This run uses the ASAP7 PDK with modified .lib files. The gates' delay, capacitance and power values were changed, so the results differ from those of the original ASAP7. The other PDK files (.lef, .gds, wire RC) are unchanged.

[config.mk]
export PLATFORM = asap7
export DESIGN_NAME = bcd_display_scan_flat
export DESIGN_NICKNAME = d
export VERILOG_FILES = /design/src/rtl/bcd_display_scan_if.sv /design/src/rtl/bcd_display_scan.sv /design/src/flat_wrapper.sv
export SDC_FILE = /design/constraint.sdc
export NUM_CORES = 1
export LEC_CHECK = 0
export ABC_CLOCK_PERIOD_IN_PS = 850
export BC_NLDM_LIB_FILES = /design/modified/asap7sc7p5t_AO_RVT_FF_nldm_211120.lib /design/modified/asap7sc7p5t_INVBUF_RVT_FF_nldm_220122.lib /design/modified/asap7sc7p5t_OA_RVT_FF_nldm_211120.lib /design/modified/asap7sc7p5t_SIMPLE_RVT_FF_nldm_211120.lib /design/modified/asap7sc7p5t_SEQ_RVT_FF_nldm_220123.lib
export BUFFER_PORTS_ARGS = -buffer_cell BUFx4_ASAP7_75t_R
export CORE_ASPECT_RATIO = 1.4
export CORE_MARGIN = 2.5
export CORE_UTILIZATION = 57
export CORNER = BC
export DETAILED_ROUTE_END_ITERATION = 10
export HOLD_SLACK_MARGIN = 10.0
export PLACE_DENSITY = 0.79
export SLEW_MARGIN = 20
export SYNTH_ARGS = -nofsm -noshare
export SYNTH_HDL_FRONTEND = slang
export SYNTH_SLANG_ARGS = --single-unit
[constraint.sdc]
# times in ps, capacitances in fF
create_clock -name clk -period 850 [get_ports clk]
set_input_delay 85 -clock clk [delete_from_list [all_inputs] [get_ports clk]]
set_output_delay 85 -clock clk [all_outputs]
set_load 10 [all_outputs]
[src/rtl/bcd_display_scan_if.sv]
// Display-scan bus: packed BCD/dp capture inputs and multiplexed segment outputs.
// Latency: none, this is a wiring bundle only.
// Backpressure: none; load is level-sampled and the display is free-running.
interface bcd_display_scan_if;
  logic [15:0] bcd_in;
  logic [3:0]  dp_in;
  logic        load;
  logic        blank_lz;
  logic [3:0]  ssd_ctl;
  logic [7:0]  ssd_seg;
  logic        frame_done;

  // Producer side: supplies digits, observes the display lines.
  modport master (
    output bcd_in, dp_in, load, blank_lz,
    input  ssd_ctl, ssd_seg, frame_done
  );

  // Display driver side.
  modport slave (
    input  bcd_in, dp_in, load, blank_lz,
    output ssd_ctl, ssd_seg, frame_done
  );
endinterface

[src/rtl/bcd_display_scan.sv]
// 4-digit common-anode seven-segment scanner with frame-aligned double buffering.
// Latency: load to display 1 clk (load on the wrap edge) up to 4*SCAN_DIV clks.
// Backpressure: none; newest pending load wins, shadow updates only at frame wrap.
module bcd_display_scan #(
  parameter int SCAN_DIV = 50000
) (
  input  logic                clk,
  input  logic                rst_n,
  bcd_display_scan_if.slave   bus
);

  logic [15:0] div_cnt;
  logic [1:0]  slot;
  logic        tick;
  logic        wrap;

  logic [15:0] pend_bcd;
  logic [3:0]  pend_dp;
  logic        pend_valid;
  logic [15:0] shad_bcd;
  logic [3:0]  shad_dp;
  logic        frame_done_q;

  logic [3:0]  digit;
  logic [6:0]  seg7;
  logic [3:0]  lz;
  logic [3:0]  ctl_d;
  logic [7:0]  seg_d;

  assign tick = (div_cnt == 16'(SCAN_DIV - 1));
  assign wrap = tick && (slot == 2'd3);

  // Prescaler and slot counter; slot steps once per SCAN_DIV clks.
  always_ff @(posedge clk or negedge rst_n) begin
    if (!rst_n) begin
      div_cnt <= '0;
      slot    <= '0;
    end else if (tick) begin
      div_cnt <= '0;
      slot    <= slot + 2'd1;
    end else begin
      div_cnt <= div_cnt + 16'd1;
    end
  end

  // Double buffer: loads park in pending, shadow only changes at the frame wrap
  // so a count update never tears the frame being scanned.
  always_ff @(posedge clk or negedge rst_n) begin
    if (!rst_n) begin
      pend_bcd     <= '0;
      pend_dp      <= '0;
      pend_valid   <= 1'b0;
      shad_bcd     <= '0;
      shad_dp      <= '0;
      frame_done_q <= 1'b0;
    end else begin
      frame_done_q <= wrap;
      if (wrap) begin
        if (bus.load) begin
          shad_bcd <= bus.bcd_in;
          shad_dp  <= bus.dp_in;
        end else if (pend_valid) begin
          shad_bcd <= pend_bcd;
          shad_dp  <= pend_dp;
        end
        pend_valid <= 1'b0;
      end else if (bus.load) begin
        pend_bcd   <= bus.bcd_in;
        pend_dp    <= bus.dp_in;
        pend_valid <= 1'b1;
      end
    end
  end

  // Segment decode of the selected shadow digit; driven only from registered
  // state plus the live blanking enable.
  always_comb begin
    digit = shad_bcd[{slot, 2'b00} +: 4];
    seg7  = 7'h3F;
    case (digit)
      4'd0:    seg7 = 7'h40;
      4'd1:    seg7 = 7'h79;
      4'd2:    seg7 = 7'h24;
      4'd3:    seg7 = 7'h30;
      4'd4:    seg7 = 7'h19;
      4'd5:    seg7 = 7'h12;
      4'd6:    seg7 = 7'h02;
      4'd7:    seg7 = 7'h78;
      4'd8:    seg7 = 7'h00;
      4'd9:    seg7 = 7'h10;
      default: seg7 = 7'h3F;
    endcase

    // A digit is a leading zero if it and every higher digit are zero; digit0 always shows.
    lz    = '0;
    lz[3] = (shad_bcd[15:12] == 4'd0);
    lz[2] = lz[3] && (shad_bcd[11:8] == 4'd0);
    lz[1] = lz[2] && (shad_bcd[7:4] == 4'd0);

    ctl_d = ~(4'b0001 << slot);
    seg_d = {~shad_dp[slot], seg7};
    if (bus.blank_lz && lz[slot]) begin
      seg_d = 8'hFF;
    end
  end

  assign bus.ssd_ctl    = ctl_d;
  assign bus.ssd_seg    = seg_d;
  assign bus.frame_done = frame_done_q;

endmodule

[src/flat_wrapper.sv]
// flat-port wrapper written by rule: the top's interface ports become plain ports
module bcd_display_scan_flat 
#(
  parameter int SCAN_DIV = 50000
)
  (clk, rst_n, bus_bcd_in, bus_dp_in, bus_load, bus_blank_lz, bus_ssd_ctl, bus_ssd_seg, bus_frame_done);
  bcd_display_scan_if bus_i ();
  input  logic clk;
  input  logic rst_n;
  input wire logic [$bits(bus_i.bcd_in)-1:0] bus_bcd_in;
  input wire logic [$bits(bus_i.dp_in)-1:0] bus_dp_in;
  input wire logic [$bits(bus_i.load)-1:0] bus_load;
  input wire logic [$bits(bus_i.blank_lz)-1:0] bus_blank_lz;
  output wire logic [$bits(bus_i.ssd_ctl)-1:0] bus_ssd_ctl;
  output wire logic [$bits(bus_i.ssd_seg)-1:0] bus_ssd_seg;
  output wire logic [$bits(bus_i.frame_done)-1:0] bus_frame_done;
  assign bus_i.bcd_in = bus_bcd_in;
  assign bus_i.dp_in = bus_dp_in;
  assign bus_i.load = bus_load;
  assign bus_i.blank_lz = bus_blank_lz;
  assign bus_ssd_ctl = bus_i.ssd_ctl;
  assign bus_ssd_seg = bus_i.ssd_seg;
  assign bus_frame_done = bus_i.frame_done;
  bcd_display_scan #(.SCAN_DIV(SCAN_DIV)) u_core (.clk(clk), .rst_n(rst_n), .bus(bus_i));
endmodule
[asap7_excerpts/config.mk]
# Some lines of asap7/config.mk
# A value set with ?= is a default, which the design's own settings replace.
export DONT_USE_CELLS          = *x1p*_ASAP7* *xp*_ASAP7*
export DONT_USE_CELLS          += SDF* ICG*
export MIN_ROUTING_LAYER       ?= M2
export MIN_CLK_ROUTING_LAYER   ?= M4
export MAX_ROUTING_LAYER       ?= M7
[asap7_excerpts/tech.lef]
# Some lines of asap7/lef/asap7_tech_1x_201209.lef
LAYER M1
  TYPE ROUTING ;
  DIRECTION VERTICAL ;
  PITCH 0.036 ;
  WIDTH 0.018 ;
END M1
LAYER M2
  TYPE ROUTING ;
  DIRECTION HORIZONTAL ;
  WIDTH 0.018 ;
  PITCH 0.045 0.036 ;
END M2
LAYER M3
  TYPE ROUTING ;
  DIRECTION VERTICAL ;
  PITCH 0.036 ;
  WIDTH 0.018 ;
END M3
LAYER M4
  TYPE ROUTING ;
  DIRECTION HORIZONTAL ;
  PITCH 0.048 ;
  WIDTH 0.024 ;
END M4
LAYER M5
  TYPE ROUTING ;
  DIRECTION VERTICAL ;
  PITCH 0.048 ;
  WIDTH 0.024 ;
END M5
LAYER M6
  TYPE ROUTING ;
  DIRECTION HORIZONTAL ;
  PITCH 0.064 ;
  WIDTH 0.032 ;
END M6
LAYER M7
  TYPE ROUTING ;
  DIRECTION VERTICAL ;
  PITCH 0.064 ;
  WIDTH 0.032 ;
  TYPE ROUTING ;
  DIRECTION VERTICAL ;
END M7
# Some lines of asap7/lef/asap7sc7p5t_28_R_1x_220121a.lef
SITE asap7sc7p5t
  CLASS CORE ;
  SIZE 0.054 BY 0.270 ;
END asap7sc7p5t
[asap7_excerpts/setRC.tcl]
# Some lines of asap7/setRC.tcl
# Resistance in kohm and capacitance in fF, per um of wire. Final timing uses extracted values instead.
set_layer_rc -layer M2 -resistance 4.62311E-02 -capacitance 1.84542E-01
set_layer_rc -layer M3 -resistance 3.63251E-02 -capacitance 1.53955E-01
set_layer_rc -layer M4 -resistance 2.03083E-02 -capacitance 1.89434E-01
set_layer_rc -layer M5 -resistance 1.93005E-02 -capacitance 1.71593E-01
set_layer_rc -layer M6 -resistance 1.18619E-02 -capacitance 1.76146E-01
set_layer_rc -layer M7 -resistance 1.25311E-02 -capacitance 1.47030E-01
set_wire_rc -signal -resistance 3.23151E-02 -capacitance 1.73323E-01
set_wire_rc -clock -resistance 5.13971E-02 -capacitance 1.44549E-01
[asap7_excerpts/modified/cells.lib]
/* modified .lib: these are not the original PDK's values */
/* Excerpt of the modified library that the flow read. It holds, for a selection of cell families,
   the type with the most total area after synthesis of run 1. It also covers part of the worst
   setup path after layout of run 1. Delay tables are given for some arcs of that path, cut to the
   rows and columns near its slews and loads. Where several tables fit an arc's edges, the slowest
   sets its delay; tables that set no delay on this path are left out. Further tables are examples,
   with their first few index points only. Units and nominal conditions, the same in each file, are
   given once. Other cells, attributes and tables are omitted. */
/* /design/modified/asap7sc7p5t_AO_RVT_FF_nldm_211120.lib (modified) */
library (asap7sc7p5t_AO_RVT_FF_nldm_211120) {
  delay_model : table_lookup;
  capacitive_load_unit (1,ff);
  leakage_power_unit : "1pW";
  time_unit : "1ps";
  voltage_unit : "1V";
  nom_voltage : 0.77;
  lu_table_template (delay_template_7x7_x1) {
    variable_1 : input_net_transition;
    variable_2 : total_output_net_capacitance;
  }
  cell (AO21x1_ASAP7_75t_R) {
    area : 0.08748;
    leakage_power () {
      value : 134.505;
    }
    pin (Y) {
      direction : output;
      function : "(A1 * A2) + (B)";
    }
    pin (A1) {
      direction : input;
      capacitance : 0.582808;
    }
    pin (A2) {
      direction : input;
      capacitance : 0.596123;
    }
    pin (B) {
      direction : input;
      capacitance : 0.596395;
    }
  }
  cell (AO21x2_ASAP7_75t_R) {
    area : 0.10206;
    pin (Y) {
      direction : output;
      function : "(A1 * A2) + (B)";
      timing () {
        related_pin : "B";
        timing_sense : positive_unate;
        timing_type : combinational;
        when : "(!A1 * A2)";
        cell_fall (delay_template_7x7_x1) {
          index_1 ("20, 40");
          index_2 ("1.44, 2.88");
          values ( \
            "41.1699, 45.8969", \
            "48.3927, 53.3033" \
          );
        }
      }
    }
    pin (A1) {
      direction : input;
      capacitance : 0.582457;
    }
    pin (A2) {
      direction : input;
      capacitance : 0.597425;
    }
    pin (B) {
      direction : input;
      capacitance : 0.597662;
    }
  }
  cell (AO221x2_ASAP7_75t_R) {
    area : 0.16038;
    pin (Y) {
      direction : output;
      function : "(A1 * A2) + (B1 * B2) + (C)";
      timing () {
        related_pin : "B2";
        timing_sense : positive_unate;
        timing_type : combinational;
        when : "(A1 * !A2 * B1 * !C)";
        cell_fall (delay_template_7x7_x1) {
          index_1 ("10, 20, 40");
          index_2 ("1.44, 2.88");
          values ( \
            "48.5381, 54.181", \
            "53.9378, 59.5672", \
            "64.7496, 70.3973" \
          );
        }
      }
    }
    pin (A1) {
      direction : input;
      capacitance : 0.492507;
    }
    pin (A2) {
      direction : input;
      capacitance : 0.460063;
    }
    pin (B1) {
      direction : input;
      capacitance : 0.536391;
    }
    pin (B2) {
      direction : input;
      capacitance : 0.504903;
    }
    pin (C) {
      direction : input;
      capacitance : 0.501958;
    }
  }
  cell (AOI211x1_ASAP7_75t_R) {
    area : 0.17496;
    pin (Y) {
      direction : output;
      function : "(!A1 * !B * !C) + (!A2 * !B * !C)";
      timing () {
        related_pin : "A2";
        timing_sense : negative_unate;
        timing_type : combinational;
        cell_fall (delay_template_7x7_x1) {
          index_1 ("40, 80, 160, 320");
          index_2 ("0.72, 1.44, 2.88");
          values ( \
            "38.947, 46.4099, 59.3", \
            "50.381, 59.9146, 76.2447", \
            "66.6376, 78.5174, 99.7219", \
            "90.4435, 105.478, 132.077" \
          );
        }
      }
    }
    pin (A1) {
      direction : input;
      capacitance : 0.860824;
    }
    pin (A2) {
      direction : input;
      capacitance : 0.93718;
    }
    pin (B) {
      direction : input;
      capacitance : 0.916569;
    }
    pin (C) {
      direction : input;
      capacitance : 0.996099;
    }
  }
}
/* /design/modified/asap7sc7p5t_INVBUF_RVT_FF_nldm_220122.lib (modified) */
library (asap7sc7p5t_INVBUF_RVT_FF_nldm_211120) {
  lu_table_template (delay_template_7x7_x1) {
    variable_1 : input_net_transition;
    variable_2 : total_output_net_capacitance;
  }
  cell (BUFx2_ASAP7_75t_R) {
    area : 0.0729;
    leakage_power () {
      value : 90.4577;
    }
    pin (Y) {
      direction : output;
      function : "A";
    }
    pin (A) {
      direction : input;
      capacitance : 0.640517;
    }
  }
  cell (BUFx4_ASAP7_75t_R) {
    area : 0.10206;
    pin (Y) {
      direction : output;
      function : "A";
      timing () {
        related_pin : "A";
        timing_sense : positive_unate;
        timing_type : combinational;
        cell_fall (delay_template_7x7_x1) {
          index_1 ("10, 20");
          index_2 ("5.76, 11.52, 23.04");
          values ( \
            "26.0634, 30.8932, 39.272", \
            "29.9659, 34.7935, 43.1399" \
          );
        }
      }
    }
    pin (A) {
      direction : input;
      capacitance : 0.645982;
    }
  }
  cell (INVx1_ASAP7_75t_R) {
    area : 0.04374;
    leakage_power () {
      value : 54.1429;
    }
    pin (Y) {
      direction : output;
      function : "!A";
    }
    pin (A) {
      direction : input;
      capacitance : 0.683716;
    }
  }
  cell (INVx2_ASAP7_75t_R) {
    area : 0.05832;
    pin (Y) {
      direction : output;
      function : "!A";
      timing () {
        related_pin : "A";
        timing_sense : negative_unate;
        timing_type : combinational;
        cell_rise (delay_template_7x7_x1) {
          index_1 ("160, 320");
          index_2 ("5.76, 11.52");
          values ( \
            "65.9826, 94.7072", \
            "90.0749, 128.701" \
          );
        }
      }
    }
    pin (A) {
      direction : input;
      capacitance : 1.32045;
    }
  }
}
/* /design/modified/asap7sc7p5t_OA_RVT_FF_nldm_211120.lib (modified) */
library (asap7sc7p5t_OA_RVT_FF_nldm_211120) {
  lu_table_template (delay_template_7x7_x1) {
    variable_1 : input_net_transition;
    variable_2 : total_output_net_capacitance;
  }
  power_lut_template (power_template_7x7_x1) {
    variable_1 : input_transition_time;
    variable_2 : total_output_net_capacitance;
  }
  cell (OA21x2_ASAP7_75t_R) {
    area : 0.10206;
    leakage_power () {
      value : 116.025;
    }
    pin (Y) {
      direction : output;
      function : "(A1 * B) + (A2 * B)";
      timing () {
        related_pin : "A1";
        timing_sense : positive_unate;
        timing_type : combinational;
        cell_rise (delay_template_7x7_x1) {
          index_1 ("5, 10, 20");
          index_2 ("1.44, 2.88");
          values ( \
            "30.4556, 35.3833", \
            "33.3014, 38.2302", \
            "38.7575, 43.6356" \
          );
        }
      }
      internal_power () {
        related_pin : "B";
        when : "(!A1 * A2)";
        rise_power (power_template_7x7_x1) {
          index_1 ("5, 10, 20");
          index_2 ("1.44, 2.88, 5.76");
          values ( \
            "0.336072, 0.351625, 0.368956", \
            "0.32694, 0.34146, 0.359713", \
            "0.319578, 0.329969, 0.33637" \
          );
        }
      }
    }
    pin (A1) {
      direction : input;
      capacitance : 0.525603;
    }
    pin (A2) {
      direction : input;
      capacitance : 0.551216;
    }
    pin (B) {
      direction : input;
      capacitance : 0.540873;
    }
  }
}
/* /design/modified/asap7sc7p5t_SIMPLE_RVT_FF_nldm_211120.lib (modified) */
library (asap7sc7p5t_SIMPLE_RVT_FF_nldm_250407) {
  lu_table_template (delay_template_7x7) {
    variable_1 : input_net_transition;
    variable_2 : total_output_net_capacitance;
  }
  power_lut_template (power_template_7x7) {
    variable_1 : input_transition_time;
    variable_2 : total_output_net_capacitance;
  }
  cell (AND2x2_ASAP7_75t_R) {
    area : 0.08748;
    cell_leakage_power : 168.157;
    leakage_power () {
      value : 168.157;
    }
    pin (Y) {
      direction : output;
      function : "(A * B)";
      timing () {
        related_pin : "A";
        timing_sense : positive_unate;
        timing_type : combinational;
        cell_rise (delay_template_7x7) {
          index_1 ("5, 10");
          index_2 ("1.44, 2.88, 5.76");
          values ( \
            "18.1782, 21.2908, 26.6601", \
            "19.3915, 22.5012, 27.8634" \
          );
        }
      }
    }
    pin (A) {
      direction : input;
      capacitance : 0.627735;
    }
    pin (B) {
      direction : input;
      capacitance : 0.640482;
    }
  }
  cell (NAND2x1_ASAP7_75t_R) {
    area : 0.08748;
    cell_leakage_power : 137.283;
    leakage_power () {
      value : 137.283;
    }
    pin (Y) {
      direction : output;
      function : "(!A) + (!B)";
      timing () {
        related_pin : "A";
        timing_sense : negative_unate;
        timing_type : combinational;
        cell_rise (delay_template_7x7) {
          index_1 ("5, 10");
          index_2 ("0.72, 1.44");
          values ( \
            "8.06514, 10.1475", \
            "9.76974, 11.8645" \
          );
        }
      }
      internal_power () {
        related_pin : "B";
        rise_power (power_template_7x7) {
          index_1 ("5, 10, 20");
          index_2 ("0.72, 1.44");
          values ( \
            "0.230503, 0.252014", \
            "0.210232, 0.228896", \
            "0.203066, 0.214231" \
          );
        }
      }
    }
    pin (A) {
      direction : input;
      capacitance : 1.17609;
    }
    pin (B) {
      direction : input;
      capacitance : 1.1778;
    }
  }
  cell (NOR2x1_ASAP7_75t_R) {
    area : 0.08748;
    cell_leakage_power : 54.5888;
    leakage_power () {
      value : 54.5888;
    }
    pin (Y) {
      direction : output;
      function : "(!A * !B)";
      timing () {
        related_pin : "A";
        timing_sense : negative_unate;
        timing_type : combinational;
        cell_rise (delay_template_7x7) {
          index_1 ("5, 10");
          index_2 ("0.72, 1.44");
          values ( \
            "10.5026, 13.4267", \
            "12.3891, 15.4065" \
          );
        }
      }
    }
    pin (A) {
      direction : input;
      capacitance : 0.91513;
    }
    pin (B) {
      direction : input;
      capacitance : 0.92752;
    }
  }
  cell (OR2x2_ASAP7_75t_R) {
    area : 0.08748;
    cell_leakage_power : 98.2551;
    leakage_power () {
      value : 98.2551;
    }
    pin (Y) {
      direction : output;
      function : "(A) + (B)";
    }
    pin (A) {
      direction : input;
      capacitance : 0.493742;
    }
    pin (B) {
      direction : input;
      capacitance : 0.491956;
    }
  }
  cell (OR4x1_ASAP7_75t_R) {
    area : 0.10206;
    pin (Y) {
      direction : output;
      function : "(A) + (B) + (C) + (D)";
      timing () {
        related_pin : "B";
        timing_sense : positive_unate;
        timing_type : combinational;
        cell_fall (delay_template_7x7) {
          index_1 ("20, 40, 80");
          index_2 ("1.44, 2.88");
          values ( \
            "34.1487, 39.5574", \
            "38.7044, 44.195", \
            "45.7651, 51.3928" \
          );
        }
      }
    }
    pin (A) {
      direction : input;
      capacitance : 0.56496;
    }
    pin (B) {
      direction : input;
      capacitance : 0.527735;
    }
    pin (C) {
      direction : input;
      capacitance : 0.526607;
    }
    pin (D) {
      direction : input;
      capacitance : 0.542181;
    }
  }
  cell (TIEHIx1_ASAP7_75t_R) {
    area : 0.04374;
    cell_leakage_power : 1.00322;
    leakage_power () {
      value : 1.00322;
    }
    pin (H) {
      direction : output;
      function : "1";
    }
  }
  cell (XNOR2x2_ASAP7_75t_R) {
    area : 0.16038;
    cell_leakage_power : 211.48;
    leakage_power () {
      value : 211.48;
    }
    pin (Y) {
      direction : output;
      function : "(A * B) + (!A * !B)";
      timing () {
        related_pin : "A";
        timing_sense : non_unate;
        timing_type : combinational;
        cell_rise (delay_template_7x7) {
          index_1 ("5, 10");
          index_2 ("1.44, 2.88, 5.76");
          values ( \
            "26.9559, 29.9035, 35.1955", \
            "28.4579, 31.4125, 36.6993" \
          );
        }
      }
    }
    pin (A) {
      direction : input;
      capacitance : 0.790035;
    }
    pin (B) {
      direction : input;
      capacitance : 0.740468;
    }
  }
}
/* /design/modified/asap7sc7p5t_SEQ_RVT_FF_nldm_220123.lib (modified) */
library (asap7sc7p5t_SEQ_RVT_FF_nldm_220123) {
  lu_table_template (delay_template_7x7) {
    variable_1 : input_net_transition;
    variable_2 : total_output_net_capacitance;
  }
  power_lut_template (passive_power_template_7x1) {
    variable_1 : input_transition_time;
  }
  cell (DFFASRHQNx1_ASAP7_75t_R) {
    area : 0.37908;
    leakage_power () {
      value : 259.313;
    }
    pin (QN) {
      direction : output;
      function : "IQN";
      timing () {
        related_pin : "CLK";
        timing_sense : non_unate;
        timing_type : rising_edge;
        cell_fall (delay_template_7x7) {
          index_1 ("20, 40");
          index_2 ("11.52, 23.04");
          values ( \
            "143.374, 195.456", \
            "151.185, 203.331" \
          );
        }
      }
    }
    pin (CLK) {
      direction : input;
      capacitance : 0.488057;
      internal_power () {
        when : "(!D * !RESETN * !SETN * !QN)";
        rise_power (passive_power_template_7x1) {
          index_1 ("5, 10");
          values ( \
            "0.377985, 0.372516" \
          );
        }
      }
    }
    pin (D) {
      direction : input;
      capacitance : 0.604726;
    }
    pin (RESETN) {
      direction : input;
      capacitance : 0.778822;
    }
    pin (SETN) {
      direction : input;
      capacitance : 1.12953;
    }
    ff (IQN,IQNN) {
      clear : "!SETN";
      clocked_on : "CLK";
      next_state : "!D";
      preset : "!RESETN";
    }
  }
}
The following results are with the modified .lib, not the original.
; ---- Yosys cells after proc, flatten, opt, wreduce, memory -nomap -nowiden
; Memory sizes are Yosys's and may differ from the RTL's.
; Cells that the tools add are included.
[word_totals]
reg_bits = 60
mem_count = 1
output_inout_bits = 13
mem_bits_ro = 112
wordCells = 42
inputBits = 24
[classes]
reduce_logical = 11
bitwise = 3
addsub = 2
magnitude_cmp = 1
n_eq_ne = 2
muxes = 12
shifts = 2
[memory_table]
columns = name, depth, width, read_ports, rd_clocked_by_memory_dff, write_ports, line
row1 = (no name shown), 16, 7, 1, 0, 0, bcd_display_scan.sv:80  ; case (digit)
[op_table]
columns = cell, count
row1 = 16-bit 2-to-1 mux, 3
row2 = 16-bit by 1-bit adder with 16-bit output (second input constant), 1
row3 = 16-bit == test (second input constant), 1
row4 = 16-bit by 5-bit indexed part select with 4-bit output, 1
row5 = 4-bit logical NOT, 3
row6 = 4-bit 2-to-1 mux, 2
row7 = 8-bit 2-to-1 mux, 1
row8 = 1-bit binary-select mux with 2-bit select, 2
row9 = 1-bit logical AND, 4
row10 = 1-bit 2-to-1 mux, 4
row11 = 4-bit inverter, 1
row12 = 2-bit AND reduction, 2
row13 = 2-bit nonzero test, 2
row14 = 1-bit by 2-bit << shifter with 4-bit output (first input constant), 1
row15 = 2-bit by 3-bit less-than comparator with 1-bit output (second input constant), 1
row16 = 2-bit by 1-bit adder with 2-bit output (second input constant), 1
row17 = 2-bit == test (second input constant), 1
row18 = 1-bit inverter, 2

; ---- Longest topological paths before layout
; Gate-level depths: netlist of run 1.
[logic_depth]
ltp_word = 7
ltp_mapped = 9
ltp_nobuf = 5

; ---- Least setup slack after synthesis of run 1
; Ideal clock, no wire load.
[synth_timing]
path_type = register to output
startpoint = register u_core.slot[0]
endpoint = output port bus_ssd_seg[3]
setup_slack_ps = 405.3
arrival_ps = 359.7
path_stages_with_launch = 6
path_buffers = 0
path_cell_list = DFFASRHQNx1 INVx6 OA211x2 OR4x1 AO21x2 AO221x2
[synth_between]
elab_chain_len = 4
word_cells_on_any_way = 6
classes_between = 1 x shift / 3 x mux / 1 x reduce/logical / 1 x memory
[synth_rtl]
columns = item, line
row1 = from (decl), bcd_display_scan.sv:13  ; logic [1:0] slot;
row2 = from (signal assigned), bcd_display_scan.sv:40  ; slot <= slot + 2'd1;
row3 = "parallel branches: the longest is 3 deep, another holds memory read 16 x 7 bit", -
row4 = 8-bit 2-to-1 mux *, bcd_display_scan.sv:102  ; if (bus.blank_lz && lz[slot]) begin
row5 = to (decl), flat_wrapper.sv:15  ; output wire logic [$bits(bus_i.ssd_seg)-1:0] bus_ssd_seg;
; Every way passes the cells marked *. The select of a mux whose other input is x is not followed.

; ---- Final worst setup path of run 1
[layout_timing]
startpoint = register u_core.slot[1]
endpoint = output port bus_ssd_seg[5]
; The elaborated chain is that of the path after synthesis.

; ---- Cells and area after synthesis of run 1, for the excerpt's cell types
[synth_cell_usage]
columns = lib_cell, count, area_um2
row1 = DFFASRHQNx1, 60, 22.745
row2 = NAND2x1, 53, 4.636
row3 = OA21x2, 41, 4.184
row4 = AO21x1, 27, 2.362
row5 = NOR2x1, 23, 2.012
row6 = XNOR2x2, 9, 1.443
row7 = AND2x2, 10, 0.875
row8 = BUFx2, 12, 0.875
row9 = INVx1, 20, 0.875
row10 = AOI211x1, 4, 0.700
row11 = OR2x2, 8, 0.700
row12 = OR4x1, 5, 0.510
row13 = AO221x2, 2, 0.321
row14 = AO21x2, 3, 0.306
row15 = INVx2, 1, 0.058
row16 = TIEHIx1, 1, 0.044
row17 = other types (17), 53, 6.590
row18 = all cells, 332, 49.237

; ---- Cell delays on the worst setup path of the routed design of run 1
; Loads are pin plus wire capacitance. Wire resistance can move a delay away from a plain table lookup.
[layout_launch]
path_type = register to output
launch_clk_at_ps = 52.1
[layout_arcs]
columns = lib_cell, pins, edges, input_wire_delay_ps, input_slew_ps, fanout, output_load_fF, arc_delay_ps
row1 = DFFASRHQNx1, CLK->QN, rise->fall, 0.0, 26.0, 18, 16.42, 166.6
row2 = INVx2, A->Y, fall->rise, 2.0, 178.6, 11, 10.35, 92.1
row3 = AOI211x1, A2->Y, rise->fall, 0.9, 124.4, 1, 0.71, 59.2
row4 = OR4x1, B->Y, fall->fall, 0.1, 66.7, 3, 2.84, 48.7
row5 = AO21x2, B->Y, fall->fall, 0.2, 25.4, 3, 1.95, 44.8
row6 = AO221x2, B2->Y, fall->fall, 0.1, 18.9, 1, 0.73, 50.6
row7 = BUFx4, A->Y, fall->fall, 0.1, 16.2, 1, 10.22, 31.5
[layout_capture]
arrival_ps = 550.2
required_ps = 765.0
setup_slack_ps = 214.8

The following results are with the modified .lib, not the original.
==> impl_results.html, run 1 <==
<table>
<tr><th>Metric</th><th>Value</th></tr>
<tr><th colspan="2">Run status</th></tr>
<tr><td>Run status</td><td>finished, final reports clean</td></tr>
<tr><th colspan="2">Placed design</th></tr>
<tr><td>Detail Placement HPWL</td><td>663 um</td></tr>
<tr><td>Port buffer count</td><td>36</td></tr>
<tr><td># placed instances</td><td>487</td></tr>
<tr><td>Placer Congestion</td><td>0.552</td></tr>
<tr><td>Area of placed instances</td><td>56.1 um2</td></tr>
<tr><th colspan="2">Timing</th></tr>
<tr><td>Final setup vio count</td><td>0</td></tr>
<tr><td>Summed negative setup slack over all endpoints</td><td>0 ps</td></tr>
<tr><td>Clk_skew</td><td>4.47 ps</td></tr>
<tr><td>Post-layout min period</td><td>635 ps</td></tr>
<tr><td>Max Transition Viols Final</td><td>0</td></tr>
<tr><td>Final period utilization</td><td>74.7%</td></tr>
<tr><td>Tightest hold margin</td><td>21.5 ps</td></tr>
<tr><td>Rel. slew slack</td><td>36.1%</td></tr>
<tr><td>Pin slew with the least headroom to its limit</td><td>205 ps</td></tr>
<tr><td>Setup repair after global routing missed its margin</td><td>false</td></tr>
<tr><td>Max frequency</td><td>1570 MHz</td></tr>
<tr><td>Final hold viol count</td><td>0</td></tr>
<tr><th colspan="2">Global route</th></tr>
<tr><td>Overflow left after global routing</td><td>0</td></tr>
<tr><td>Wire length of the first global-routing pass</td><td>1450 um</td></tr>
<tr><td>M4 capacity usage during global routing</td><td>1.99%</td></tr>
<tr><td>Overall global routing resource usage</td><td>5.40%</td></tr>
<tr><td>Layer with the highest usage after global routing</td><td>M3</td></tr>
<tr><td>Number of global-route vias before repair</td><td>2,996</td></tr>
<tr><td>M2 capacity usage during global routing</td><td>10.6%</td></tr>
<tr><td>Maximum number of pins on one net before global-route repair</td><td>61</td></tr>
<tr><td>M3 capacity usage during global routing</td><td>10.8%</td></tr>
<tr><th colspan="2">Critical path</th></tr>
<tr><td>Kind of start point of the critical path</td><td>register</td></tr>
<tr><td>Capturing element type of the critical path</td><td>primary output</td></tr>
<tr><td>Critical-path cell list</td><td>INVx2 &gt; AOI211x1 &gt; OR4x1 &gt; AO21x2 &gt; AO221x2 &gt; BUFx4</td></tr>
<tr><td>Maximum fanout count along the critical path</td><td>18</td></tr>
<tr><td>Cell type group with the largest total delay on the critical path</td><td>flip-flops</td></tr>
<tr><td>Source of the worst register-to-register timing path</td><td>u_core.slot[1]</td></tr>
<tr><td>Worst-case register-to-register setup slack</td><td>397 ps</td></tr>
<tr><td>Number of buffer and inverter stages on the critical path</td><td>2</td></tr>
<tr><td>Cell with the biggest individual delay on the critical path</td><td>DFFASRHQNx1_ASAP7_75t_R</td></tr>
<tr><td>Capture instance of the worst register-to-register path</td><td>u_core.pend_dp[1]</td></tr>
<tr><td>Critical Setup Path Class</td><td>register to primary output</td></tr>
<tr><td>Worst path required time</td><td>765 ps</td></tr>
<tr><td>First element of the critical path</td><td>u_core.slot[1]</td></tr>
<tr><td>Crit path DAT</td><td>550 ps</td></tr>
<tr><td>Largest stage delay, worst path</td><td>167 ps</td></tr>
<tr><td>Number of cells traversed by the worst register-to-register path</td><td>7</td></tr>
<tr><th colspan="2">Floorplan</th></tr>
<tr><td>Floorplan die area</td><td>206 um2</td></tr>
<tr><td>Die width</td><td>12.9 um</td></tr>
<tr><td>Row cnt</td><td>39</td></tr>
<tr><td>Area of the core</td><td>81.9 um2</td></tr>
<tr><td>Starting density of the core</td><td>60.1%</td></tr>
<tr><td>Die span in y</td><td>16.0 um</td></tr>
<tr><td>Number of placed I/O pins</td><td>37</td></tr>
<tr><th colspan="2">Clock network</th></tr>
<tr><td>Maximum clock insertion buffer count</td><td>2</td></tr>
<tr><td>Gates resized, CTS repair</td><td>0</td></tr>
<tr><td>Master cell of the clock root buffer</td><td>BUFx2_ASAP7_75t_R</td></tr>
<tr><td>CTS tree</td><td>built</td></tr>
<tr><td>Clock sink count</td><td>60</td></tr>
<tr><td>CTS Buf Count</td><td>9</td></tr>
<tr><td>Clock transition at the register clock pins on the worst setup and hold paths after CTS</td><td>26 ps</td></tr>
<tr><td>H-tree depth reported by CTS</td><td>3</td></tr>
<tr><td>Number of hold buffers added after CTS</td><td>0</td></tr>
<tr><td>Clock latency reported for the late side of the worst-skew pair</td><td>53 ps</td></tr>
<tr><td>Buffers inserted during post-CTS setup optimization</td><td>0</td></tr>
<tr><th colspan="2">Cells and area</th></tr>
<tr><td>Final antenna diode count</td><td>0</td></tr>
<tr><td>Post-layout nets</td><td>446</td></tr>
<tr><td>Final instance area</td><td>58.0 um2</td></tr>
<tr><td>Post-layout util</td><td>70.8%</td></tr>
<tr><td>Number of non-filler instances in the completed layout</td><td>505</td></tr>
<tr><td>Share of post-route cells with drive strength above 1</td><td>33.5%</td></tr>
<tr><td>Area Overhead vs Synth</td><td>17.7%</td></tr>
<tr><th colspan="2">Power and ir drop</th></tr>
<tr><td>Internal cell power</td><td>152 uW</td></tr>
<tr><td>Gate power share</td><td>20.0%</td></tr>
<tr><td>Part of the power in registers</td><td>47.6%</td></tr>
<tr><td>Pwr per Cell Area</td><td>3740 mW/mm2</td></tr>
<tr><td>Switching fraction of total power</td><td>29.7%</td></tr>
<tr><td>Total net switching power</td><td>64.3 uW</td></tr>
<tr><td>Relative contribution of the clock network to total power</td><td>32.3%</td></tr>
<tr><td>Peak supply drop</td><td>0.924 mV</td></tr>
<tr><td>P_leak</td><td>0.0387 uW</td></tr>
<tr><th colspan="2">Drt</th></tr>
<tr><td>Count of unresolved DRC violations after routing</td><td>0</td></tr>
<tr><td>Drt pass-1 iters</td><td>4</td></tr>
<tr><td>Starting DRT DRC Count</td><td>105</td></tr>
<tr><td>Wire length on M2</td><td>303 um</td></tr>
<tr><td>Number of nets with antenna violations after routing</td><td>0</td></tr>
<tr><td>Routed length on M3</td><td>457 um</td></tr>
<tr><td>Wire length on M4</td><td>69 um</td></tr>
<tr><td>WL/cell</td><td>1.74 um</td></tr>
<tr><td>Routed WL</td><td>880 um</td></tr>
<tr><td>Vias per cell</td><td>6.31</td></tr>
<tr><td>Overall via count from detail_route</td><td>3,189</td></tr>
<tr><th colspan="2">Run</th></tr>
<tr><td>Number of violations of the max-capacitance limit</td><td>0</td></tr>
<tr><th colspan="2">Synthesis</th></tr>
<tr><td>Synthesized area per cell</td><td>0.148 um2</td></tr>
<tr><td>Number of instances in the synthesized netlist</td><td>332</td></tr>
<tr><td>Ys Warns</td><td>1</td></tr>
<tr><td>Post-synthesis instance area</td><td>49.2 um2</td></tr>
<tr><td>Number of library cell types mapped by synthesis</td><td>33</td></tr>
<tr><td>Total of flip-flops plus latches after synthesis</td><td>60</td></tr>
<tr><td>Async SR Flop Fraction</td><td>100%</td></tr>
<tr><td>Most frequently used flop master after synthesis</td><td>DFFASRHQNx1_ASAP7_75t_R</td></tr>
<tr><td>Sequential fraction of the synthesis area</td><td>46.2%</td></tr>
<tr><th colspan="2">Worst hold path</th></tr>
<tr><td>Worst min path class</td><td>input pin to async pin</td></tr>
</table>
-- Yosys cell counts (2+ instances only) --
master	count	share of area, %
AND2x2_ASAP7_75t_R	10	1.8
AND3x1_ASAP7_75t_R	7	1.2
AND4x1_ASAP7_75t_R	3	0.62
AND5x1_ASAP7_75t_R	3	0.71
AO211x2_ASAP7_75t_R	4	1.9
AO21x1_ASAP7_75t_R	27	4.8
AO21x2_ASAP7_75t_R	3	0.62
AO221x2_ASAP7_75t_R	2	0.65
AOI211x1_ASAP7_75t_R	4	1.4
BUFx2_ASAP7_75t_R	12	1.8
BUFx3_ASAP7_75t_R	2	0.36
BUFx6f_ASAP7_75t_R	4	1.2
DFFASRHQNx1_ASAP7_75t_R	60	46
INVx1_ASAP7_75t_R	20	1.8
NAND2x1_ASAP7_75t_R	53	9.4
NOR2x1_ASAP7_75t_R	23	4.1
NOR3x1_ASAP7_75t_R	2	0.65
OA211x2_ASAP7_75t_R	5	1.2
OA21x2_ASAP7_75t_R	41	8.5
OAI21x1_ASAP7_75t_R	5	1.2
OR2x2_ASAP7_75t_R	8	1.4
OR3x1_ASAP7_75t_R	7	1.2
OR4x1_ASAP7_75t_R	5	1.0
OR5x1_ASAP7_75t_R	4	0.95
XNOR2x2_ASAP7_75t_R	9	2.9
XOR2x2_ASAP7_75t_R	2	0.65
-- worst max path at each step --
stage                      to  slack, ps  depth (start not counted)
4_1_cts        bus_ssd_seg[5]        216                          6
3_5_place_dp   bus_ssd_seg[5]        282                          6
5_1_grt        bus_ssd_seg[5]        195                          6
3_3_place_gp   bus_ssd_seg[5]        293                          6
6_report       bus_ssd_seg[5]        215                          6
2_1_floorplan  bus_ssd_seg[3]        405                          5
-- power by group through the flow --
stage               sequential, uW  clock [uW]  combinational (uW)
global route                   104        74.4                45.5
floorplan                      105           0                34.0
CTS                            103        70.8                43.5
detailed placement             106           0                43.4
global placement               106           0                42.9
finish                         103        70.1                43.4
-- cells by family after synthesis --
group	share of synthesized area (%)
xor gates and xnor gates	3.58
buffers and inverters	5.69
DFF	46.2
and+or+nand+nor	23.5
AOI/OAI and AO/OA	21.0
other	0.0888
-- per-layer routing --
layer / vias up / share of wire (%)
M6: 0 / 0
M5: 0 / 5.7
M1: 1242 / -
M3: 148 / 52
M4: 38 / 7.8
M2: 1761 / 34
M7: - / 0
-- metrics by stage --
step | setup WS (ps) | total power [uW]
6_report | 215 | 217
5_1_grt | 195 | 224
4_1_cts | 216 | 218
3_5_place_dp | 282 | 149
3_3_place_gp | 293 | 149
2_1_floorplan | 405 | 139
-- cells in the final DEF (no fill, tap or decap), types with 4 or more instances in the layout --
cell type                netlist  layout
OA211x2_ASAP7_75t_R            5       5
OR3x1_ASAP7_75t_R              7       7
BUFx8_ASAP7_75t_R              0       4
INVx1_ASAP7_75t_R             20      20
OR4x1_ASAP7_75t_R              5       5
AO211x2_ASAP7_75t_R            4       4
NAND2x1_ASAP7_75t_R           53      53
BUFx2_ASAP7_75t_R             12       9
AOI211x1_ASAP7_75t_R           4       4
TIEHIx1_ASAP7_75t_R            1      60
OAI21x1_ASAP7_75t_R            5       5
OA21x2_ASAP7_75t_R            41      41
DFFASRHQNx1_ASAP7_75t_R       60      60
NOR2x1_ASAP7_75t_R            23      23
XNOR2x2_ASAP7_75t_R            9       9
AND2x2_ASAP7_75t_R            10      10
BUFx4_ASAP7_75t_R              0      36
OR2x2_ASAP7_75t_R              8       8
AO21x1_ASAP7_75t_R            27      27
AND3x1_ASAP7_75t_R             7       7
OR5x1_ASAP7_75t_R              4       4
-- cell type report --
type | count | area (um2)
repair buffers | 39 | 4.05
flip-flops and latches | 60 | 22.7
well taps | 78 | 2.27
tie cells | 60 | 2.62
multi-input cells | 230 | 23.6
clock inverters | 3 | 0.219
fillers | 447 | 23.9
clock buffers | 13 | 1.36
inverters | 22 | 1.05
-- flip-flops by register name (all words and copies together), names as in the netlist --
register / count
u_core.div_cnt: 16
u_core.pend_bcd: 16
u_core.shad_bcd: 16
u_core.pend_dp: 4
u_core.shad_dp: 4
u_core.slot: 2
u_core.bus.frame_done: 1
u_core.pend_valid: 1
Note: power is estimated with default switching activity, not from simulation.
==> inputs of run 2 (changes only) <==
--- a/config.mk
+++ b/config.mk
@@ -5,16 +5,16 @@
 export SDC_FILE = /design/constraint.sdc
 export NUM_CORES = 1
 export LEC_CHECK = 0
-export ABC_CLOCK_PERIOD_IN_PS = 850
+export ABC_CLOCK_PERIOD_IN_PS = 560
 export BC_NLDM_LIB_FILES = /design/modified/asap7sc7p5t_AO_RVT_FF_nldm_211120.lib /design/modified/asap7sc7p5t_INVBUF_RVT_FF_nldm_220122.lib /design/modified/asap7sc7p5t_OA_RVT_FF_nldm_211120.lib /design/modified/asap7sc7p5t_SIMPLE_RVT_FF_nldm_211120.lib /design/modified/asap7sc7p5t_SEQ_RVT_FF_nldm_220123.lib
 export BUFFER_PORTS_ARGS = -buffer_cell BUFx4_ASAP7_75t_R
 export CORE_ASPECT_RATIO = 1.4
 export CORE_MARGIN = 2.5
-export CORE_UTILIZATION = 57
+export CORE_UTILIZATION = 54
 export CORNER = BC
 export DETAILED_ROUTE_END_ITERATION = 10
 export HOLD_SLACK_MARGIN = 10.0
-export PLACE_DENSITY = 0.79
+export PLACE_DENSITY = 0.78
 export SLEW_MARGIN = 20
 export SYNTH_ARGS = -nofsm -noshare
 export SYNTH_HDL_FRONTEND = slang
==> constraint.sdc (replaced) <==
# times in ps, capacitances in fF
create_clock -name clk -period 560 [get_ports clk]
set_input_delay 56 -clock clk [delete_from_list [all_inputs] [get_ports clk]]
set_output_delay 56 -clock clk [all_outputs]
set_load 10 [all_outputs]
The following results are with the modified .lib, not the original.
==> impl_results.html, run 2 (synthesized netlist as in run 1, its figures left out) <==
<table>
<tr><th>Metric</th><th>Value</th></tr>
<tr><th colspan="2">Placed design</th></tr>
<tr><td>Placer Congestion</td><td>0.557 (+0.87%)</td></tr>
<tr><td>Detail Placement HPWL</td><td>671 um (+1.2%)</td></tr>
<tr><td>Port buffer count</td><td>36 (unchanged)</td></tr>
<tr><td># placed instances</td><td>494 (+1.4%)</td></tr>
<tr><td>DP Worst Slack</td><td>125 ps (-157 ps)</td></tr>
<tr><th colspan="2">Power and ir drop</th></tr>
<tr><td>Total net switching power</td><td>98.0 uW (+52%)</td></tr>
<tr><td>Power, Total</td><td>348 uW (+61%)</td></tr>
<tr><td>Peak supply drop</td><td>1.81 mV (+96%)</td></tr>
<tr><td>Pwr per Cell Area</td><td>5960 mW/mm2 (+59%)</td></tr>
<tr><td>Relative contribution of the clock network to total power</td><td>36.0% (+3.7 points)</td></tr>
<tr><td>Switching fraction of total power</td><td>28.1% (-1.5 points)</td></tr>
<tr><td>Internal cell power</td><td>250 uW (+64%)</td></tr>
<tr><td>P_leak</td><td>0.0392 uW (+1.4%)</td></tr>
<tr><td>Part of the power in registers</td><td>45.1% (-2.5 points)</td></tr>
<tr><td>Gate power share</td><td>18.8% (-1.2 points)</td></tr>
<tr><th colspan="2">Critical path</th></tr>
<tr><td>Worst-case register-to-register setup slack</td><td>140 ps (-257 ps)</td></tr>
<tr><td>Capturing element type of the critical path</td><td>primary output</td></tr>
<tr><td>Largest stage delay, worst path</td><td>104 ps (-63 ps)</td></tr>
<tr><td>Crit path DAT</td><td>442 ps (-109 ps)</td></tr>
<tr><td>First element of the critical path</td><td>u_core.slot[1]</td></tr>
<tr><td>Cell type group with the largest total delay on the critical path</td><td>compound AO/OA/AOI/OAI gates</td></tr>
<tr><td>Kind of start point of the critical path</td><td>register</td></tr>
<tr><td>Number of buffer and inverter stages on the critical path</td><td>2 (unchanged)</td></tr>
<tr><td>Capture instance of the worst register-to-register path</td><td>u_core.shad_bcd[10]</td></tr>
<tr><td>Source of the worst register-to-register timing path</td><td>u_core.div_cnt[0]</td></tr>
<tr><td>Maximum fanout count along the critical path</td><td>11 (-7)</td></tr>
<tr><td>Cell with the biggest individual delay on the critical path</td><td>DFFASRHQNx1_ASAP7_75t_R</td></tr>
<tr><td>Total stage count of the critical path</td><td>6 (unchanged)</td></tr>
<tr><td>Number of cells traversed by the worst register-to-register path</td><td>6 (-1)</td></tr>
<tr><td>Critical Setup Path Class</td><td>register to primary output</td></tr>
<tr><td>Worst path required time</td><td>504 ps (-261 ps)</td></tr>
<tr><td>Critical-path cell list</td><td>INVx2 &gt; AOI211x1 &gt; OR4x1 &gt; AO21x2 &gt; AO221x2 &gt; BUFx4</td></tr>
<tr><th colspan="2">Timing</th></tr>
<tr><td>Setup repair after global routing missed its margin</td><td>false</td></tr>
<tr><td>Post-layout min period</td><td>498 ps</td></tr>
<tr><td>Final setup vio count</td><td>0 (unchanged)</td></tr>
<tr><td>Summed negative setup slack over all endpoints</td><td>0 ps (unchanged)</td></tr>
<tr><td>Min setup slack post-route</td><td>62.4 ps (-152 ps)</td></tr>
<tr><td>Clk_skew</td><td>3.20 ps (-1.27 ps)</td></tr>
<tr><td>Final period utilization</td><td>88.9%</td></tr>
<tr><td>Pin slew with the least headroom to its limit</td><td>172 ps (-32.6 ps)</td></tr>
<tr><td>Rel. slew slack</td><td>46.2% (+10 points)</td></tr>
<tr><td>Max Transition Viols Final</td><td>0 (unchanged)</td></tr>
<tr><td>Max frequency</td><td>2010 MHz</td></tr>
<tr><td>Final hold viol count</td><td>0 (unchanged)</td></tr>
<tr><th colspan="2">Clock network</th></tr>
<tr><td>Buffers inserted during post-CTS setup optimization</td><td>0 (unchanged)</td></tr>
<tr><td>Master cell of the clock root buffer</td><td>BUFx4_ASAP7_75t_R</td></tr>
<tr><td>Clock latency reported for the late side of the worst-skew pair</td><td>53 ps (about the same)</td></tr>
<tr><td>Gates resized, CTS repair</td><td>0 (unchanged)</td></tr>
<tr><td>H-tree depth reported by CTS</td><td>3 (unchanged)</td></tr>
<tr><td>CTS Buf Count</td><td>9 (unchanged)</td></tr>
<tr><td>Clock sink count</td><td>60 (unchanged)</td></tr>
<tr><td>Clock transition at the register clock pins on the worst setup and hold paths after CTS</td><td>18 ps (-8 ps)</td></tr>
<tr><td>Maximum clock insertion buffer count</td><td>2 (unchanged)</td></tr>
<tr><td>CTS tree</td><td>built</td></tr>
<tr><th colspan="2">Run</th></tr>
<tr><td>Number of violations of the max-capacitance limit</td><td>0 (unchanged)</td></tr>
<tr><th colspan="2">Floorplan</th></tr>
<tr><td>Floorplan die area</td><td>213 um2 (+3.6%)</td></tr>
<tr><td>Number of placed I/O pins</td><td>37 (unchanged)</td></tr>
<tr><td>Area of the core</td><td>88.5 um2 (+8.0%)</td></tr>
<tr><td>Die span in y</td><td>16.3 um (+1.9%)</td></tr>
<tr><td>Row cnt</td><td>41 (+5.1%)</td></tr>
<tr><td>Die width</td><td>13.1 um (+1.7%)</td></tr>
<tr><td>Starting density of the core</td><td>55.7% (-4.5 points)</td></tr>
<tr><th colspan="2">Drt</th></tr>
<tr><td>Routed WL</td><td>884 um (+0.45%)</td></tr>
<tr><td>Drt pass-1 iters</td><td>4 (unchanged)</td></tr>
<tr><td>Starting DRT DRC Count</td><td>97 (-7.6%)</td></tr>
<tr><td>Number of nets with antenna violations after routing</td><td>0 (unchanged)</td></tr>
<tr><td>WL/cell</td><td>1.73 um (-0.72%)</td></tr>
<tr><td>Vias per cell</td><td>6.30 (-0.18%)</td></tr>
<tr><td>Overall via count from detail_route</td><td>3,221 (+1.0%)</td></tr>
<tr><td>Count of unresolved DRC violations after routing</td><td>0 (unchanged)</td></tr>
<tr><th colspan="2">Cells and area</th></tr>
<tr><td>Share of post-route cells with drive strength above 1</td><td>33.8% (+0.31 points)</td></tr>
<tr><td>Number of non-filler instances in the completed layout</td><td>511 (+1.2%)</td></tr>
<tr><td>Post-layout nets</td><td>448 (+0.45%)</td></tr>
<tr><td>Largest regs</td><td>u_core.div_cnt (16), u_core.pend_bcd (16), u_core.shad_bcd (16)</td></tr>
<tr><td>Top library cells by usage in the layout, fill and taps aside</td><td>60 x DFFASRHQNx1_ASAP7_75t_R, 60 x TIEHIx1_ASAP7_75t_R, 53 x NAND2x1_ASAP7_75t_R, 45 x BUFx4_ASAP7_75t_R, 41 x OA21x2_ASAP7_75t_R</td></tr>
<tr><td>Final antenna diode count</td><td>0 (unchanged)</td></tr>
<tr><td>Area Overhead vs Synth</td><td>18.8%</td></tr>
<tr><td>Post-layout util</td><td>66.1% (-4.7 points)</td></tr>
<tr><th colspan="2">Global route</th></tr>
<tr><td>Wire length of the first global-routing pass</td><td>1410 um (-2.8%)</td></tr>
<tr><td>Number of global-route vias before repair</td><td>3,049 (+1.8%)</td></tr>
<tr><td>Overall global routing resource usage</td><td>5.10% (-0.30 points)</td></tr>
<tr><td>Overflow left after global routing</td><td>0 (unchanged)</td></tr>
<tr><td>Maximum number of pins on one net before global-route repair</td><td>61 (unchanged)</td></tr>
<tr><th colspan="2">Worst hold path</th></tr>
<tr><td>Worst min path class</td><td>input pin to async pin</td></tr>
<tr><th colspan="2">Run status</th></tr>
<tr><td>Run status</td><td>finished, final reports clean</td></tr>
</table>
-- run 2: changes by cell type in the layout (fill, tap and decap cells not counted), sizes merged --
cell,before,now
INV,25,23
BUF,52,56
-- run 2: worst max-delay path by stage --
| stage | to | slack, ps |
|---|---|---|
| final | bus_ssd_seg[3] | 62 |
| after global routing | bus_ssd_seg[3] | 45 |
| after CTS | bus_ssd_seg[3] | 62 |
| after detailed placement | bus_ssd_seg[3] | 125 |
| after global placement | bus_ssd_seg[3] | 133 |
| after floorplan | bus_ssd_seg[3] | 144 |
-- run 2: metal layers --
| layer | vias up | global-route usage [%] | wire (um) |
|---|---|---|---|
| M1 | 1246 | - | - |
| M2 | 1799 | 9.67 | 292 |
| M3 | 142 | 11.0 | 476 |
| M4 | 34 | 2.18 | 83 |
| M5 | 0 | 1.85 | 32 |
| M6 | 0 | 0 | 0 |
| M7 | - | 0 | 0 |
-- run 2: per-stage QoR --
step           hold slack (ps)  area [um2]
2_1_floorplan             24.2        51.8
3_3_place_gp              60.0        56.5
3_5_place_dp              61.7        56.5
4_1_cts                   13.0        58.5
5_1_grt                   10.9        58.5
6_report                  6.48        58.5
-- run 2: timing repair --
| action | 4_1_cts | 5_1_grt |
|---|---|---|
| endpoints found under the hold margin | 60 | 0 |
| endpoints found under the setup margin | 0 | 0 |
| hold buffers | 1 | 0 |
-- run 2: worst register-to-register path, stage delays in order, from the launching register on --
cell and delay [ps]:
DFFASRHQNx1_ASAP7_75t_R 105, OR4x1_ASAP7_75t_R 52, OR3x1_ASAP7_75t_R 28, OR5x1_ASAP7_75t_R 105
BUFx3_ASAP7_75t_R 57, NAND2x1_ASAP7_75t_R 15, OA21x2_ASAP7_75t_R 34
-- run 2: area by class of cell --
type / instances / area, um2
Clock buffer: 15 / 1.85
Fill cell: 481 / 30.0
Clock inverter: 1 / 0.0729
Tap cell: 82 / 2.39
Multi-Input combinational cell: 230 / 23.6
Sequential cell: 60 / 22.7
Tie cell: 60 / 2.62
Inverter: 22 / 1.05
Timing Repair Buffer: 41 / 4.10
-- run 2: power groups by stage --
stage	sequential, uW	clock, uW	combinational, uW
after global placement	161	0	64.9
after CTS	157	127	65.8
final	157	126	65.6
after global routing	158	132	68.5
after detailed placement	161	0	65.5
after floorplan	160	0	51.6
